--- src/rtl/risc16_ctrl_pkg.sv ---
// -----------------------------------------------------------------------------
// risc16_ctrl_pkg
// Shared definitions for the RiSC-16 multi-cycle control unit:
//   - 3-bit opcode constants (IR[15:13])
//   - controller state enumeration (also exported on state_dbg)
//   - pc_sel / wb_sel mux encodings
//   - ctrl_t: bundle of every datapath strobe the controller drives
// -----------------------------------------------------------------------------
package risc16_ctrl_pkg;

    // Instruction opcodes
    localparam logic [2:0] OP_ADD  = 3'b000;
    localparam logic [2:0] OP_ADDI = 3'b001;
    localparam logic [2:0] OP_NAND = 3'b010;
    localparam logic [2:0] OP_LUI  = 3'b011;
    localparam logic [2:0] OP_SW   = 3'b100;
    localparam logic [2:0] OP_LW   = 3'b101;
    localparam logic [2:0] OP_BEQ  = 3'b110;
    localparam logic [2:0] OP_JALR = 3'b111;

    // Controller states; the encoding is visible on state_dbg
    typedef enum logic [2:0] {
        ST_IDLE   = 3'd0,
        ST_FETCH  = 3'd1,
        ST_DECODE = 3'd2,
        ST_EXEC   = 3'd3,
        ST_MEM    = 3'd4,
        ST_WB     = 3'd5
    } state_t;

    // PC source select
    localparam logic [1:0] PC_SEL_INC  = 2'd0;  // PC + 1
    localparam logic [1:0] PC_SEL_BR   = 2'd1;  // PC + imm7
    localparam logic [1:0] PC_SEL_JALR = 2'd2;  // regB

    // Register-file write-back source select
    localparam logic [1:0] WB_SEL_ALU  = 2'd0;  // ALUOUT
    localparam logic [1:0] WB_SEL_MDR  = 2'd1;  // MDR
    localparam logic [1:0] WB_SEL_PC   = 2'd2;  // PC (link address)

    // All controller outputs except state_dbg
    typedef struct packed {
        logic       alu_add;
        logic       alu_nand;
        logic       alu_pass1;
        logic       alu_eq;
        logic       alu_src1_sel;
        logic       alu_src2_sel;
        logic       pc_we;
        logic [1:0] pc_sel;
        logic       ir_we;
        logic       mdr_we;
        logic       aluout_we;
        logic       rf_we;
        logic [1:0] wb_sel;
        logic       mem_rd;
        logic       mem_wr;
        logic       mem_addr_sel;
        logic       instr_retired;
    } ctrl_t;

endpackage

--- src/rtl/risc16_ctrl_decode.sv ---
// -----------------------------------------------------------------------------
// risc16_ctrl_decode
// Purely combinational decoder from (state, latched opcode) to the datapath
// control bundle. eq_out only affects the branch PC write in EXEC; mem_ready
// only affects the write enables / retire pulse in FETCH and MEM.
// Ports:
//   state      in  state_t  current controller state
//   opcode_r   in  3        opcode latched in DECODE
//   eq_out     in  1        ALU equality result
//   mem_ready  in  1        memory completes the current request
//   ctrl_s     out ctrl_t   decoded control strobes
// -----------------------------------------------------------------------------
module risc16_ctrl_decode
    import risc16_ctrl_pkg::*;
(
    input  state_t     state,
    input  logic [2:0] opcode_r,
    input  logic       eq_out,
    input  logic       mem_ready,
    output ctrl_t      ctrl_s
);

    // Decode control strobes; anything not set explicitly stays 0
    always_comb begin
        ctrl_s = '0;
        case (state)
            ST_IDLE: begin
                ctrl_s = '0;
            end
            ST_FETCH: begin
                ctrl_s.mem_rd       = 1'b1;
                ctrl_s.mem_addr_sel = 1'b0;
                if (mem_ready) begin
                    ctrl_s.ir_we  = 1'b1;
                    ctrl_s.pc_we  = 1'b1;
                    ctrl_s.pc_sel = PC_SEL_INC;
                end else begin
                    ctrl_s.ir_we  = 1'b0;
                    ctrl_s.pc_we  = 1'b0;
                end
            end
            ST_DECODE: begin
                // Register file read settles; no strobes
                ctrl_s = '0;
            end
            ST_EXEC: begin
                case (opcode_r)
                    OP_ADD: begin
                        ctrl_s.alu_add   = 1'b1;
                        ctrl_s.aluout_we = 1'b1;
                    end
                    OP_ADDI, OP_SW, OP_LW: begin
                        // Register + sign-extended imm7 (also the memory address)
                        ctrl_s.alu_add      = 1'b1;
                        ctrl_s.alu_src2_sel = 1'b1;
                        ctrl_s.aluout_we    = 1'b1;
                    end
                    OP_NAND: begin
                        ctrl_s.alu_nand  = 1'b1;
                        ctrl_s.aluout_we = 1'b1;
                    end
                    OP_LUI: begin
                        ctrl_s.alu_pass1    = 1'b1;
                        ctrl_s.alu_src1_sel = 1'b1;
                        ctrl_s.aluout_we    = 1'b1;
                    end
                    OP_BEQ: begin
                        ctrl_s.alu_eq        = 1'b1;
                        ctrl_s.instr_retired = 1'b1;
                        if (eq_out) begin
                            ctrl_s.pc_we  = 1'b1;
                            ctrl_s.pc_sel = PC_SEL_BR;
                        end else begin
                            ctrl_s.pc_we  = 1'b0;
                            ctrl_s.pc_sel = PC_SEL_INC;
                        end
                    end
                    OP_JALR: begin
                        // Link write (PC already points at next instr) and jump together
                        ctrl_s.rf_we         = 1'b1;
                        ctrl_s.wb_sel        = WB_SEL_PC;
                        ctrl_s.pc_we         = 1'b1;
                        ctrl_s.pc_sel        = PC_SEL_JALR;
                        ctrl_s.instr_retired = 1'b1;
                    end
                    default: begin
                        ctrl_s = '0;
                    end
                endcase
            end
            ST_MEM: begin
                ctrl_s.mem_addr_sel = 1'b1;
                if (opcode_r == OP_LW) begin
                    ctrl_s.mem_rd = 1'b1;
                    ctrl_s.mdr_we = mem_ready;
                end else if (opcode_r == OP_SW) begin
                    ctrl_s.mem_wr        = 1'b1;
                    ctrl_s.instr_retired = mem_ready;
                end else begin
                    // Unreachable: only loads/stores enter MEM
                    ctrl_s.mem_addr_sel = 1'b0;
                end
            end
            ST_WB: begin
                ctrl_s.rf_we         = 1'b1;
                ctrl_s.instr_retired = 1'b1;
                if (opcode_r == OP_LW) begin
                    ctrl_s.wb_sel = WB_SEL_MDR;
                end else begin
                    ctrl_s.wb_sel = WB_SEL_ALU;
                end
            end
            default: begin
                ctrl_s = '0;
            end
        endcase
    end

endmodule

--- src/rtl/risc16_control_fsm.sv ---
// -----------------------------------------------------------------------------
// risc16_control_fsm
// Multi-cycle control unit for the RiSC-16 datapath: IDLE -> FETCH -> DECODE
// -> EXEC -> [MEM] -> [WB] -> FETCH. Holds the state register and the opcode
// latched in DECODE; all strobes come from risc16_ctrl_decode. Because the
// strobes are decoded from the asynchronously reset state register, asserting
// rst_n low drops every output immediately.
// Ports:
//   clk, rst_n                        clock, async active-low reset
//   run                               continue executing at instr boundaries
//   opcode                            IR[15:13], valid from DECODE onward
//   eq_out                            ALU equality result (branch resolve)
//   mem_ready                         memory completes request at this edge
//   alu_add/nand/pass1/eq             one-hot ALU operation strobes
//   alu_src1_sel, alu_src2_sel        ALU operand selects
//   pc_we, pc_sel                     PC write enable / source
//   ir_we, mdr_we, aluout_we          datapath register loads
//   rf_we, wb_sel                     register file write / source
//   mem_rd, mem_wr, mem_addr_sel      memory request and address source
//   state_dbg                         current state encoding
//   instr_retired                     pulse on last cycle of each instruction
// -----------------------------------------------------------------------------
module risc16_control_fsm
    import risc16_ctrl_pkg::*;
(
    input  logic       clk,
    input  logic       rst_n,
    input  logic       run,
    input  logic [2:0] opcode,
    input  logic       eq_out,
    input  logic       mem_ready,
    output logic       alu_add,
    output logic       alu_nand,
    output logic       alu_pass1,
    output logic       alu_eq,
    output logic       alu_src1_sel,
    output logic       alu_src2_sel,
    output logic       pc_we,
    output logic [1:0] pc_sel,
    output logic       ir_we,
    output logic       mdr_we,
    output logic       aluout_we,
    output logic       rf_we,
    output logic [1:0] wb_sel,
    output logic       mem_rd,
    output logic       mem_wr,
    output logic       mem_addr_sel,
    output logic [2:0] state_dbg,
    output logic       instr_retired
);

    state_t     state_r;
    state_t     state_next_s;
    state_t     boundary_s;
    logic [2:0] opcode_r;
    ctrl_t      ctrl_s;

    // At an instruction boundary, stop in IDLE if run has been dropped
    always_comb begin
        if (run) begin
            boundary_s = ST_FETCH;
        end else begin
            boundary_s = ST_IDLE;
        end
    end

    // Next-state logic
    always_comb begin
        state_next_s = state_r;
        case (state_r)
            ST_IDLE: begin
                if (run) begin
                    state_next_s = ST_FETCH;
                end else begin
                    state_next_s = ST_IDLE;
                end
            end
            ST_FETCH: begin
                if (mem_ready) begin
                    state_next_s = ST_DECODE;
                end else begin
                    state_next_s = ST_FETCH;
                end
            end
            ST_DECODE: begin
                state_next_s = ST_EXEC;
            end
            ST_EXEC: begin
                case (opcode_r)
                    OP_BEQ, OP_JALR: state_next_s = boundary_s;
                    OP_SW, OP_LW:    state_next_s = ST_MEM;
                    default:         state_next_s = ST_WB;
                endcase
            end
            ST_MEM: begin
                if (!mem_ready) begin
                    state_next_s = ST_MEM;
                end else if (opcode_r == OP_LW) begin
                    state_next_s = ST_WB;
                end else begin
                    state_next_s = boundary_s;
                end
            end
            ST_WB: begin
                state_next_s = boundary_s;
            end
            default: begin
                state_next_s = ST_IDLE;
            end
        endcase
    end

    // State register; opcode is captured once in DECODE so later states see a stable value
    always_ff @(posedge clk or negedge rst_n) begin
        if (!rst_n) begin
            state_r  <= ST_IDLE;
            opcode_r <= OP_ADD;
        end else begin
            state_r <= state_next_s;
            if (state_r == ST_DECODE) begin
                opcode_r <= opcode;
            end
        end
    end

    risc16_ctrl_decode u_decode (
        .state     (state_r),
        .opcode_r  (opcode_r),
        .eq_out    (eq_out),
        .mem_ready (mem_ready),
        .ctrl_s    (ctrl_s)
    );

    assign alu_add       = ctrl_s.alu_add;
    assign alu_nand      = ctrl_s.alu_nand;
    assign alu_pass1     = ctrl_s.alu_pass1;
    assign alu_eq        = ctrl_s.alu_eq;
    assign alu_src1_sel  = ctrl_s.alu_src1_sel;
    assign alu_src2_sel  = ctrl_s.alu_src2_sel;
    assign pc_we         = ctrl_s.pc_we;
    assign pc_sel        = ctrl_s.pc_sel;
    assign ir_we         = ctrl_s.ir_we;
    assign mdr_we        = ctrl_s.mdr_we;
    assign aluout_we     = ctrl_s.aluout_we;
    assign rf_we         = ctrl_s.rf_we;
    assign wb_sel        = ctrl_s.wb_sel;
    assign mem_rd        = ctrl_s.mem_rd;
    assign mem_wr        = ctrl_s.mem_wr;
    assign mem_addr_sel  = ctrl_s.mem_addr_sel;
    assign instr_retired = ctrl_s.instr_retired;
    assign state_dbg     = state_r;

endmodule

--- config.mk ---
export PLATFORM = ihp-sg13g2
export DESIGN_NAME = risc16_control_fsm
export DESIGN_NICKNAME = d
export VERILOG_FILES = /design/src/rtl/risc16_ctrl_pkg.sv /design/src/rtl/risc16_ctrl_decode.sv /design/src/rtl/risc16_control_fsm.sv
export SDC_FILE = /design/constraint.sdc
export NUM_CORES = 1
export LEC_CHECK = 0
export BUFFER_PORTS_ARGS = -buffer_cell sg13g2_buf_2
export CAP_MARGIN = 15
export CORE_AREA = 35 35 98 101
export DETAILED_ROUTE_END_ITERATION = 8
export DIE_AREA = 0 0 133 136
export GPL_TIMING_DRIVEN = 0
export PLACE_DENSITY = 0.58
export RECOVER_POWER = 25
export SYNTH_ARGS = -nofsm -noshare
export SYNTH_HDL_FRONTEND = slang
export SYNTH_SLANG_ARGS = --single-unit
--- constraint.sdc ---
create_clock -name clk -period 0.8 [get_ports clk]
set_input_delay 0.12 -clock clk [delete_from_list [all_inputs] [get_ports clk]]
set_output_delay 0.12 -clock clk [all_outputs]
set_load 0.02 [all_outputs]
======== Yosys cells after proc, flatten, opt, wreduce, memory -nomap -nowiden ========
Index checks and enable logic that the tools add are counted.
storage, ports and cells
  input port bits ......................... 8
  logic and storage cells ................. 54
  output and inout bits ................... 22
  register bits ........................... 6
operators by class
  reduce and logical (&&, ||, !) cells .... 8
  equality and inequality tests ........... 12
  muxes and demuxes ....................... 32
operators by type and width
  kind                count
  $eq 3x3->1 const B  6
  $mux 1              18
  $pmux 3 s2          3
  $mux 3              5
  $pmux 3 s5          1
  $eq 3x2->1 const B  4
  $pmux 4 s2          1
  $eq 3x1->1 const B  2
  $logic_not 3->1     2
  $mux 6              1
  $reduce_or 2->1     3
  $reduce_or 6->1     1
  $reduce_or 4->1     1
  $pmux 1 s3          1
  $reduce_or 3->1     1
  $mux 2              1
  $pmux 1 s2          1

======== Depth between registers and ports, before layout ========
Gate-level depths: netlist of the first run.
  word-level depth ........................ 4
  gate-level depth with buffers ........... 7
  gate-level depth less buffers ........... 4

======== By module ========
From an unflattened synthesis of the first run, not the netlist that was laid out.
unflattened totals
  cell total of the unflattened synthesis .. 67
  area, all modules ....................... 914.4 µm²
modules (own cells, without submodules)
  module              cells an instance  times used  area each (µm²)  seq. area each (µm²)
  risc16_control_fsm  31                 1           562.4            293.9
  risc16_ctrl_decode  36                 1           352.0            0.0

======== Worst setup path after synthesis of the first run ========
Ideal clock, no wire load.
  path kind ............................... flip-flop to output port
  start point ............................. register state_r[0] (netlist: state_dbg[0])
  end point ............................... output alu_src1_sel
  stages on the path, launching flop included .. 7
  required time ........................... 0.680 ns
  path buffers ............................ 3
  setup slack ............................. -0.404 ns
  arrival time ............................ 1.084 ns
  cells stage by stage .................... dfrbpq_1 buf_8 nand3b_1 buf_4 or2_1 nor3_1 buf_1
between the ends
  cells in the longest elaborated chain, start to end .. 2
ends and longest elaborated chain
  what                    RTL line                   text
  start, declared         risc16_control_fsm.sv:52   state_t state_r;
  start signal, assigned  risc16_control_fsm.sv:119  state_r <= state_next_s;
  $eq 3x2->1              risc16_ctrl_decode.sv:26   case (state)
  $mux 6                  risc16_ctrl_decode.sv:26
  end, declared           risc16_control_fsm.sv:36   output logic alu_src1_sel,
No other way between the ends.

======== Final worst setup path of the first run ========
  start point ............................. register state_r[2] (netlist: state_dbg[2])
  end point ............................... output alu_eq
between the ends
  cells in the longest elaborated chain, start to end .. 2
ends and longest elaborated chain
  what           RTL line                  text
  $eq 3x2->1     risc16_ctrl_decode.sv:26
  $mux 6         risc16_ctrl_decode.sv:26
  end, declared  risc16_control_fsm.sv:35  output logic alu_eq,
No other way between the ends.

==> run metrics, run 1 <==
outcome=finished with violations; failing checks=negative setup slack; post-synthesis cell area=around 940 um^2; clock sink total=6; pin count of the biggest net entering global routing=9; total power=~2.3 mW; fin util=around 44%; Peak VDD IR=around 0.011 V; max-fanout violation count=0; Die W=133 um; FP Rows=16; register area=299 um^2; minimum clock period=1.15 ns; via count=642; DRT antenna net count=0; maxcap violations=0; initial antenna violation count=0; period utilization=144%; worst path arrival time=roughly 1.0 ns; Total GRT Usage=under 10%; Die Area=~18,000 um^2; CTS clk-pin slew, worst paths=about 0.04 ns; RSZ-0062 raised after global routing=yes; multi-input logic area=between 500 and 600 um^2; pre-CTS setup slack=-0.390 ns; TNS Setup=-5.55 ns; vias in the first global route=a little under 700; Area Overhead vs Synth=80.0%; initial DRC count=49; Root Driver=buf_2; Fin. Hold Viols=0; sequential area share after synthesis=between 30% and 40%; DR vias/cell=just over 5; htree depth=1; Clock Skew=between 0.0015 and 0.002 ns; synthesized instance count=73; Clock Latency Late Sink=0.14 ns; Ys Warns=1; PortBufs=29; core area=approximately 3800 um^2; Slowest-stage cell, CP=dfrbpq_2; final setup vio count=23; Slew HR=between 90% and 100%; total grt overflow=0; CP required=0.68 ns; cells along the critical path=buf_2 > nand3b_1 > buf_4 > nor2_2 > nand2_2 > buf_1 > nor2_2 > buf_8; detailed placement HPWL=between 2000 and 3000 um; first-pass GRT wire length=slightly below 5000 um; Max Freq=between 0.8 and 0.9 GHz; fin worst setup slack=-0.351 ns; Setup Crit Path Kind=register to output pin; share of cells above drive strength 1=around 57%; # IOs=30; # Taps=0; final wirelength=3370 um; LEAKAGE=146 nW; Ant. Diodes=0; drt wl/cell=26.7 um; Die Height=between 100 and 150 um; Detailed Routing Iterations Pass 1=4; Final Wtd Congestion=0.503; Hold Path Class=input pin to register; Netlist cell types=23; Hold Buf Count CTS=0; TritonCTS buffer count=3; worst-margin pin slew=0.213 ns; crit path buf inv count=4; final net count=135; Synth Net Count=81; crit path launch type=register; drt drc=0; CP Capture Type=output pin; crit path max fanout=5; Max Slew Vio Count=0; Largest stage delay, worst path=0.19 ns; CP delay by family, top=buffers and inverters; Yosys reg bits=6; TritonCTS clock tree=done; Fillers=252; initial core utilization=roughly a quarter; Most common cell on crit path=nor2_2; Clock Path Buffers=2; syn_area_per_cell=between 10 and 15 um^2; Power Dens Cells=1340 nW/um^2
-- final timing paths --
check,slack [ns],from,end,cells past startpoint
max,-0.35,state_dbg[2]$_DFF_PN0_,alu_eq,8
min,0.14,opcode[0],opcode_r[0]$_DFFE_PN0P_,3
max reg2reg,-0.25,state_dbg[2]$_DFF_PN0_,state_dbg[0]$_DFF_PN0_,8
min reg2reg,0.44,state_dbg[0]$_DFF_PN0_,state_dbg[1]$_DFF_PN0_,4
max in group asynchronous,0.51,rst_n,state_dbg[2]$_DFF_PN0_,1
min in group asynchronous,0.27,rst_n,opcode_r[1]$_DFFE_PN0P_,1
-- sequential cells by signal, indices dropped and copies added (netlist names) --
name / cells
opcode_r: 3
state_dbg: 3
-- cell type report --
class | count | area share [%]
timing repair buffer | 50 | 39.3
buffer | 4 | 3.34
multi-input combinational | 56 | 35.4
inverter | 6 | 2.15
clock buffer | 4 | 2.05
sequential | 6 | 17.8
-- placed cells by master, fill, tap and decap left out --
master / n
a21oi_1: 3
a22oi_1: 1
and2_2: 1
buf_1: 10
buf_16: 1
buf_2: 32
buf_4: 1
buf_8: 14
dfrbpq_1: 3
dfrbpq_2: 3
inv_1: 4
inv_2: 2
mux2_2: 1
nand2_1: 6
nand2_2: 2
nand2b_1: 1
nand3_1: 1
nand3b_1: 4
nand4_1: 1
nor2_1: 6
nor2_2: 5
nor2b_1: 2
nor3_2: 9
o21ai_1: 7
or2_1: 5
or2_2: 1
-- repair_timing --
item / in CTS / in global routing
setup buffers: 16 / 4
pin swaps: 10 / 11
setup endpoints to repair: 25 / 24
resized for setup: 23 / 17
-- cell usage after synthesis --
| cell | count | share of area [%] |
|---|---|---|
| inv_1 | 6 | 3.5 |
| buf_1 | 2 | 1.6 |
| nand2_2 | 1 | 1.2 |
| and2_1 | 1 | 0.97 |
| buf_4 | 1 | 1.6 |
| nand2b_1 | 1 | 0.97 |
| mux2_2 | 1 | 2.1 |
| nand3_1 | 1 | 0.97 |
| nor3_1 | 6 | 5.8 |
| nor3_2 | 3 | 5.2 |
| a22oi_1 | 1 | 1.2 |
| nor2_2 | 1 | 1.2 |
| dfrbpq_1 | 6 | 31 |
| nand3b_1 | 4 | 5.4 |
| nor2b_1 | 2 | 1.9 |
| nand4_1 | 1 | 1.2 |
| nor2_1 | 10 | 7.8 |
| buf_8 | 2 | 5.0 |
| nand2_1 | 7 | 5.4 |
| o21ai_1 | 7 | 6.8 |
| or2_2 | 1 | 1.2 |
| a21oi_1 | 3 | 2.9 |
| or2_1 | 5 | 4.8 |
-- worst register-to-register path: cells and delay by family (launching register included) --
kind	cells	stage delay, ns
simple gates	4	0.40
buf+inv	4	0.33
flops	1	0.20
-- where the power goes --
part | internal [mW] | switching (mW) | total [mW]
Sequential | 0.602 | 0.125 | 0.728
Combinational | 0.715 | 0.662 | 1.38
Clock | 0.0875 | 0.0659 | 0.154
-- per-layer routing --
metal	wire [um]	global-route usage, %	vias to the layer above
Metal1	-	-	350
Metal2	1790	5.76	279
Metal3	1530	4.38	13
Metal4	50	0	0
Metal5	0	0	-
-- cell families after synthesis --
group,share of synthesized area (%)
and+or+nand+nor,44.0
AOI/OAI and AO/OA,10.8
muxes,2.13
DFF,31.4
buffers and inverters,11.6
-- stage by stage --
stage | instance area (um^2) | hold slack [ns] | cells
after floorplan | 976 | 0.216 | 73
after global placement | 1240 | 0.289 | 102
after detailed placement | 1260 | 0.287 | 105
after CTS | 1560 | 0.133 | 123
after global routing | 1690 | 0.149 | 126
final | 1690 | 0.142 | 126
(Power assumes the default switching activity.)
==> run 2: changes to the inputs <==
- GPL_TIMING_DRIVEN: 0 -> not set
==> run 2 against run 1 <==
  * The run still ends with negative setup slack unresolved
  * Combinational power up 14%
  * Register-to-register slack better by 0.09 ns
  * Core utilization up 1.8 points
  * Design area up 4.1%
  * Final cell count up 12%
  * Fmax up 5.1%
  * Highest routed layer unchanged
==> run metrics, run 2 (synthesis gave the netlist of run 1 again) <==
outcome=finished with violations; failing checks=negative setup slack; drt wl/cell=between 20 and 30 um; LEAKAGE=141 nW; Slew HR=between 90% and 100%; grt peak-use layer=Metal2; WHS=0.129 ns; Clock Latency Late Sink=around 0.15 ns; CTS clk-pin slew, worst paths=roughly 0.040 ns; most common cell after layout, fill and taps aside=buf_1; Placed Area=~1400 um^2; Metal3 usage=between 4 and 5%; period utilization=137%; Detailed Routing Iterations Pass 1=4; crit path launch type=register; Clk pwr share=6.4%; HP Start=opcode[1]; worst path arrival time=a little under 1 ns; # Taps=0; FP Rows=16; final net count=150; Internal=1.50 mW; initial DRC count=27; RR Startpoint=state_dbg[2]$_DFF_PN0_; worst-margin pin slew=0.170 ns; Slowest-stage cell, CP=dfrbpq_2; Clock Skew=~0.0066 ns; Worst R2R Path Depth=9; register share of total power=28.7%; initial antenna violation count=0; PortBufs=29; Fin. Hold Viols=0; Ant. Diodes=0; Sw Pwr=slightly above 0.9 mW; Metal4 Use GR=0%; Hold Path Class=input pin to register; Setup Crit Path Kind=register to output pin; CP required=approximately 0.68 ns; Power Dens Cells=between 1000 and 1500 nW/um^2; total power=roughly 2.4 mW; RR Endpoint=state_dbg[2]$_DFF_PN0_; RSZ-0062 raised after global routing=yes; fin worst setup slack=-0.295 ns; final wirelength=approximately 3600 um; sw frac=around two fifths; Most common cell on crit path=buf_2; # IOs=30; fin cells=around 140; Clock Path Buffers=2; initial core utilization=about a quarter; drt drc=0; commonest non-fill, non-tap cells in the layout=31 x buf_1, 29 x buf_2, 12 x buf_8; htree depth=1; CP Capture Type=output pin; total grt overflow=0; fin area=between 1500 and 2000 um^2; crit path buf inv count=3; final setup vio count=24; Die Area=about 18,000 um^2; core area=~3800 um^2; Root Driver=buf_2; first-pass GRT wire length=slightly below 5000 um; Die Height=~140 um; Largest stage delay, worst path=roughly 0.21 ns; crit path max fanout=3; DRT antenna net count=0; TritonCTS clock tree=done; fin util=a little under half; combinational share of power=about 65%; via count=711; CP delay by family, top=simple AND/OR/NAND/NOR gates; cells along the critical path=buf_8 > nand3b_1 > or2_1 > buf_2 > nor3_2 > buf_2; detailed placement HPWL=2730 um; TritonCTS buffer count=3; minimum clock period=between 1 and 1.5 ns; GR Util Metal2=under 10%; Max Slew Vio Count=0; max-fanout violation count=0; Total GRT Usage=2.62%; pin count of the biggest net entering global routing=9; clock sink total=6; Die W=133 um; placed instance count=127; Peak VDD IR=about 0.0053 V; Hold Buf Count CTS=0; share of cells above drive strength 1=between 50% and 60%; Max Freq=between 0.9 and 1 GHz; maxcap violations=0; Final Wtd Congestion=0.501; vias in the first global route=706; Area Overhead vs Synth=87.4%; flop2flop setup slack=-0.16 ns; Hold EP=opcode_r[1]$_DFFE_PN0P_; DR vias/cell=5.04; hold path depth=3
[run 2: how the worst max path moves through the flow]
stage	start	slack, ns	depth (start not counted)	to
3_3_place_gp	state_dbg[2]$_DFF_PN0_	-0.11	6	mdr_we
2_1_floorplan	state_dbg[0]$_DFF_PN0_	-0.24	6	alu_src1_sel
3_5_place_dp	state_dbg[2]$_DFF_PN0_	-0.13	6	mdr_we
5_1_grt	state_dbg[2]$_DFF_PN0_	-0.38	6	instr_retired
6_report	state_dbg[2]$_DFF_PN0_	-0.29	6	mdr_we
4_1_cts	state_dbg[2]$_DFF_PN0_	-0.29	6	mdr_we
[run 2: layout make-up]
class | instances | area (um^2)
multi-input cells | 56 | 628
flip-flops and latches | 6 | 303
fillers | 247 | 2050
clock buffers | 4 | 34.5
repair buffers | 69 | 751
inverters | 6 | 38.1
[run 2: power groups by stage]
stage	logic, mW	clock network (mW)	registers, mW
final	1.57	0.156	0.697
after global placement	1.15	0	0.667
after global routing	1.70	0.170	0.711
after detailed placement	1.16	0	0.668
after floorplan	0.622	0	0.741
after CTS	1.48	0.159	0.676
[run 2: metal layers]
layer	share of wire, %	wire, um	up-vias
Metal5	0	0	-
Metal4	0.58	21	0
Metal3	43	1570	6
Metal2	56	2030	325
Metal1	-	-	380
[run 2: through the flow]
step | setup TNS, ns | setup slack (ns)
6_report | -5.26 | -0.295
3_3_place_gp | -1.19 | -0.114
3_5_place_dp | -1.54 | -0.131
2_1_floorplan | -1.71 | -0.237
4_1_cts | -5.07 | -0.287
5_1_grt | -7.08 | -0.383
[run 2: worst min-delay path, stage by stage]
cell and delay, ns:
buf_2 0.06, nand2_2 0.03, o21ai_1 0.04
[run 2: what timing repair did]
| action | 4_1_cts | 5_1_grt |
|---|---|---|
| gates cloned | 0 | 0 |
| setup endpoints to repair | 25 | 26 |
| setup buffers | 11 | 3 |
| endpoints found under the hold margin | 0 | 0 |
| gates resized for setup | 34 | 11 |
| pin swaps | 9 | 8 |
==> run 3: changes to the inputs <==
- CELL_PAD_IN_SITES_DETAIL_PLACEMENT: not set -> 1
- CELL_PAD_IN_SITES_GLOBAL_PLACEMENT: not set -> 2
- CORE_AREA: 35 35 98 101 -> not set
- CORE_MARGIN: not set -> 35
- CORE_UTILIZATION: not set -> 23
- DIE_AREA: 0 0 133 136 -> not set
- PLACE_DENSITY: 0.58 -> 0.85
==> run 3 against run 2 <==
  * Via count grew 3.4%
  * Largest power group unchanged
  * Sequential cell count unchanged
  * The flow still finishes with violations (negative setup slack)
  * Critical endpoint is now alu_nand
  * Power grew 0.31%
==> run metrics, run 3 (synthesis gave the netlist of run 1 again) <==
Placed Area=~1400 um^2; initial core utilization=about a quarter; TritonCTS buffer count=3; # IOs=30; CP delay by family, top=simple AND/OR/NAND/NOR gates; most common cell after layout, fill and taps aside=buf_2; Total GRT Usage=3.10%; Hold Buf Count CTS=0; RR Startpoint=state_dbg[2]$_DFF_PN0_; crit path launch type=register; DRT antenna net count=0; htree depth=1; Die Height=134 um; Area Overhead vs Synth=86.4%; CP Capture Type=output pin; FP Rows=16; LEAKAGE=~130 nW; HP Start=opcode[2]; final net count=148; Clock Latency Late Sink=approximately 0.15 ns; Max Freq=0.897 GHz; commonest non-fill, non-tap cells in the layout=30 x buf_2, 27 x buf_1, 13 x buf_8; Ant. Diodes=0; first-pass GRT wire length=roughly 5800 um; flop2flop setup slack=-0.25 ns; worst path arrival time=just under 1 ns; initial DRC count=37; Hold Path Class=input pin to register; Detailed Routing Iterations Pass 1=4; fin area=around 1700 um^2; DR vias/cell=~5.3; pin count of the biggest net entering global routing=8; detailed placement HPWL=a little over 3000 um; Slowest-stage cell, CP=dfrbpq_2; vias in the first global route=approximately 760; RR Endpoint=state_dbg[2]$_DFF_PN0_; outcome=finished with violations; CP required=between 0.6 and 0.7 ns; Largest stage delay, worst path=0.20 ns; minimum clock period=about 1.1 ns; TritonCTS clock tree=done; maxcap violations=0; share of cells above drive strength 1=54.0%; Die Area=around 18,000 um^2; # Taps=0; hold path depth=3; drt drc=0; Root Driver=buf_2; total grt overflow=0; failing checks=negative setup slack; Max Slew Vio Count=0; Hold EP=opcode_r[2]$_DFFE_PN0P_; Setup Crit Path Kind=register to output pin; Fin. Hold Viols=0; Worst R2R Path Depth=7; drt wl/cell=30.4 um; max-fanout violation count=0; Fillers=302; core area=3830 um^2; total power=about 2.4 mW; clock sink total=6; crit path max fanout=4; PortBufs=29; initial antenna violation count=0; crit path buf inv count=3; Final Wtd Congestion=around 0.49; Power Dens Cells=1390 nW/um^2; period utilization=139%; Slew HR=approximately 93%; cells along the critical path=nand3b_1 > nor2_2 > buf_1 > buf_2 > and2_2 > buf_8; Clock Path Buffers=2; Clock Skew=a little over 0.002 ns; fin worst setup slack=-0.315 ns; final setup vio count=24; via count=roughly 740; RSZ-0062 raised after global routing=yes; worst-margin pin slew=between 0.15 and 0.2 ns; Die W=about 130 um; Peak VDD IR=between 0.02 and 0.025 V; CTS clk-pin slew, worst paths=~0.04 ns; final wirelength=4230 um
-- run 3: area by class of cell --
type / count / area, um^2 / share of cell area, %
Clock buffer: 4 / 34.5 / 1.98
Sequential cell: 6 / 301 / 17.3
Multi-Input combinational cell: 56 / 617 / 35.3
Timing Repair Buffer: 67 / 755 / 43.2
Inverter: 6 / 38.1 / 2.18
-- run 3: worst register-to-register path, stage delays in order (launching register included) --
cell	delay [ns]
dfrbpq_2	0.20
nand3b_1	0.17
buf_1	0.12
buf_2	0.10
buf_2	0.09
nand2b_1	0.09
o21ai_1	0.06
or2_1	0.10
-- run 3: how the worst max path moves through the flow --
stage	start	endpoint	slack [ns]	depth (start not counted)
final	state_dbg[2]$_DFF_PN0_	alu_nand	-0.31	6
after global routing	state_dbg[2]$_DFF_PN0_	alu_eq	-0.36	6
after CTS	opcode_r[1]$_DFFE_PN0P_	mdr_we	-0.27	5
after detailed placement	state_dbg[2]$_DFF_PN0_	rf_we	-0.12	5
after global placement	state_dbg[2]$_DFF_PN0_	rf_we	-0.1	5
after floorplan	state_dbg[0]$_DFF_PN0_	alu_src1_sel	-0.24	6
-- run 3: metrics by stage --
step	hold slack [ns]	setup WS, ns	instances	utilization, %	setup TNS, ns
2_1_floorplan	0.216	-0.237	73	-	-1.71
3_3_place_gp	0.281	-0.0979	124	35.6	-1.10
3_5_place_dp	0.285	-0.117	124	35.6	-1.46
4_1_cts	0.126	-0.272	137	43.0	-4.56
5_1_grt	0.130	-0.364	139	45.5	-6.71
6_report	0.129	-0.315	139	45.5	-5.23
-- run 3: what timing repair did --
| item | 4_1_cts | 5_1_grt |
|---|---|---|
| gates resized for setup | 27 | 10 |
| setup endpoints to repair | 24 | 25 |
| setup buffers | 10 | 5 |
| pin swaps | 14 | 9 |
-- run 3: per-layer routing --
layer	global-route usage [%]	routed length [um]
Metal5	0	0
Metal4	0	49
Metal3	4.21	1490
Metal2	8.67	2690
-- run 3: power breakdown --
group          switching [mW]  internal, mW
Combinational           0.843         0.765
Sequential             0.0633         0.607
Clock                  0.0693        0.0876
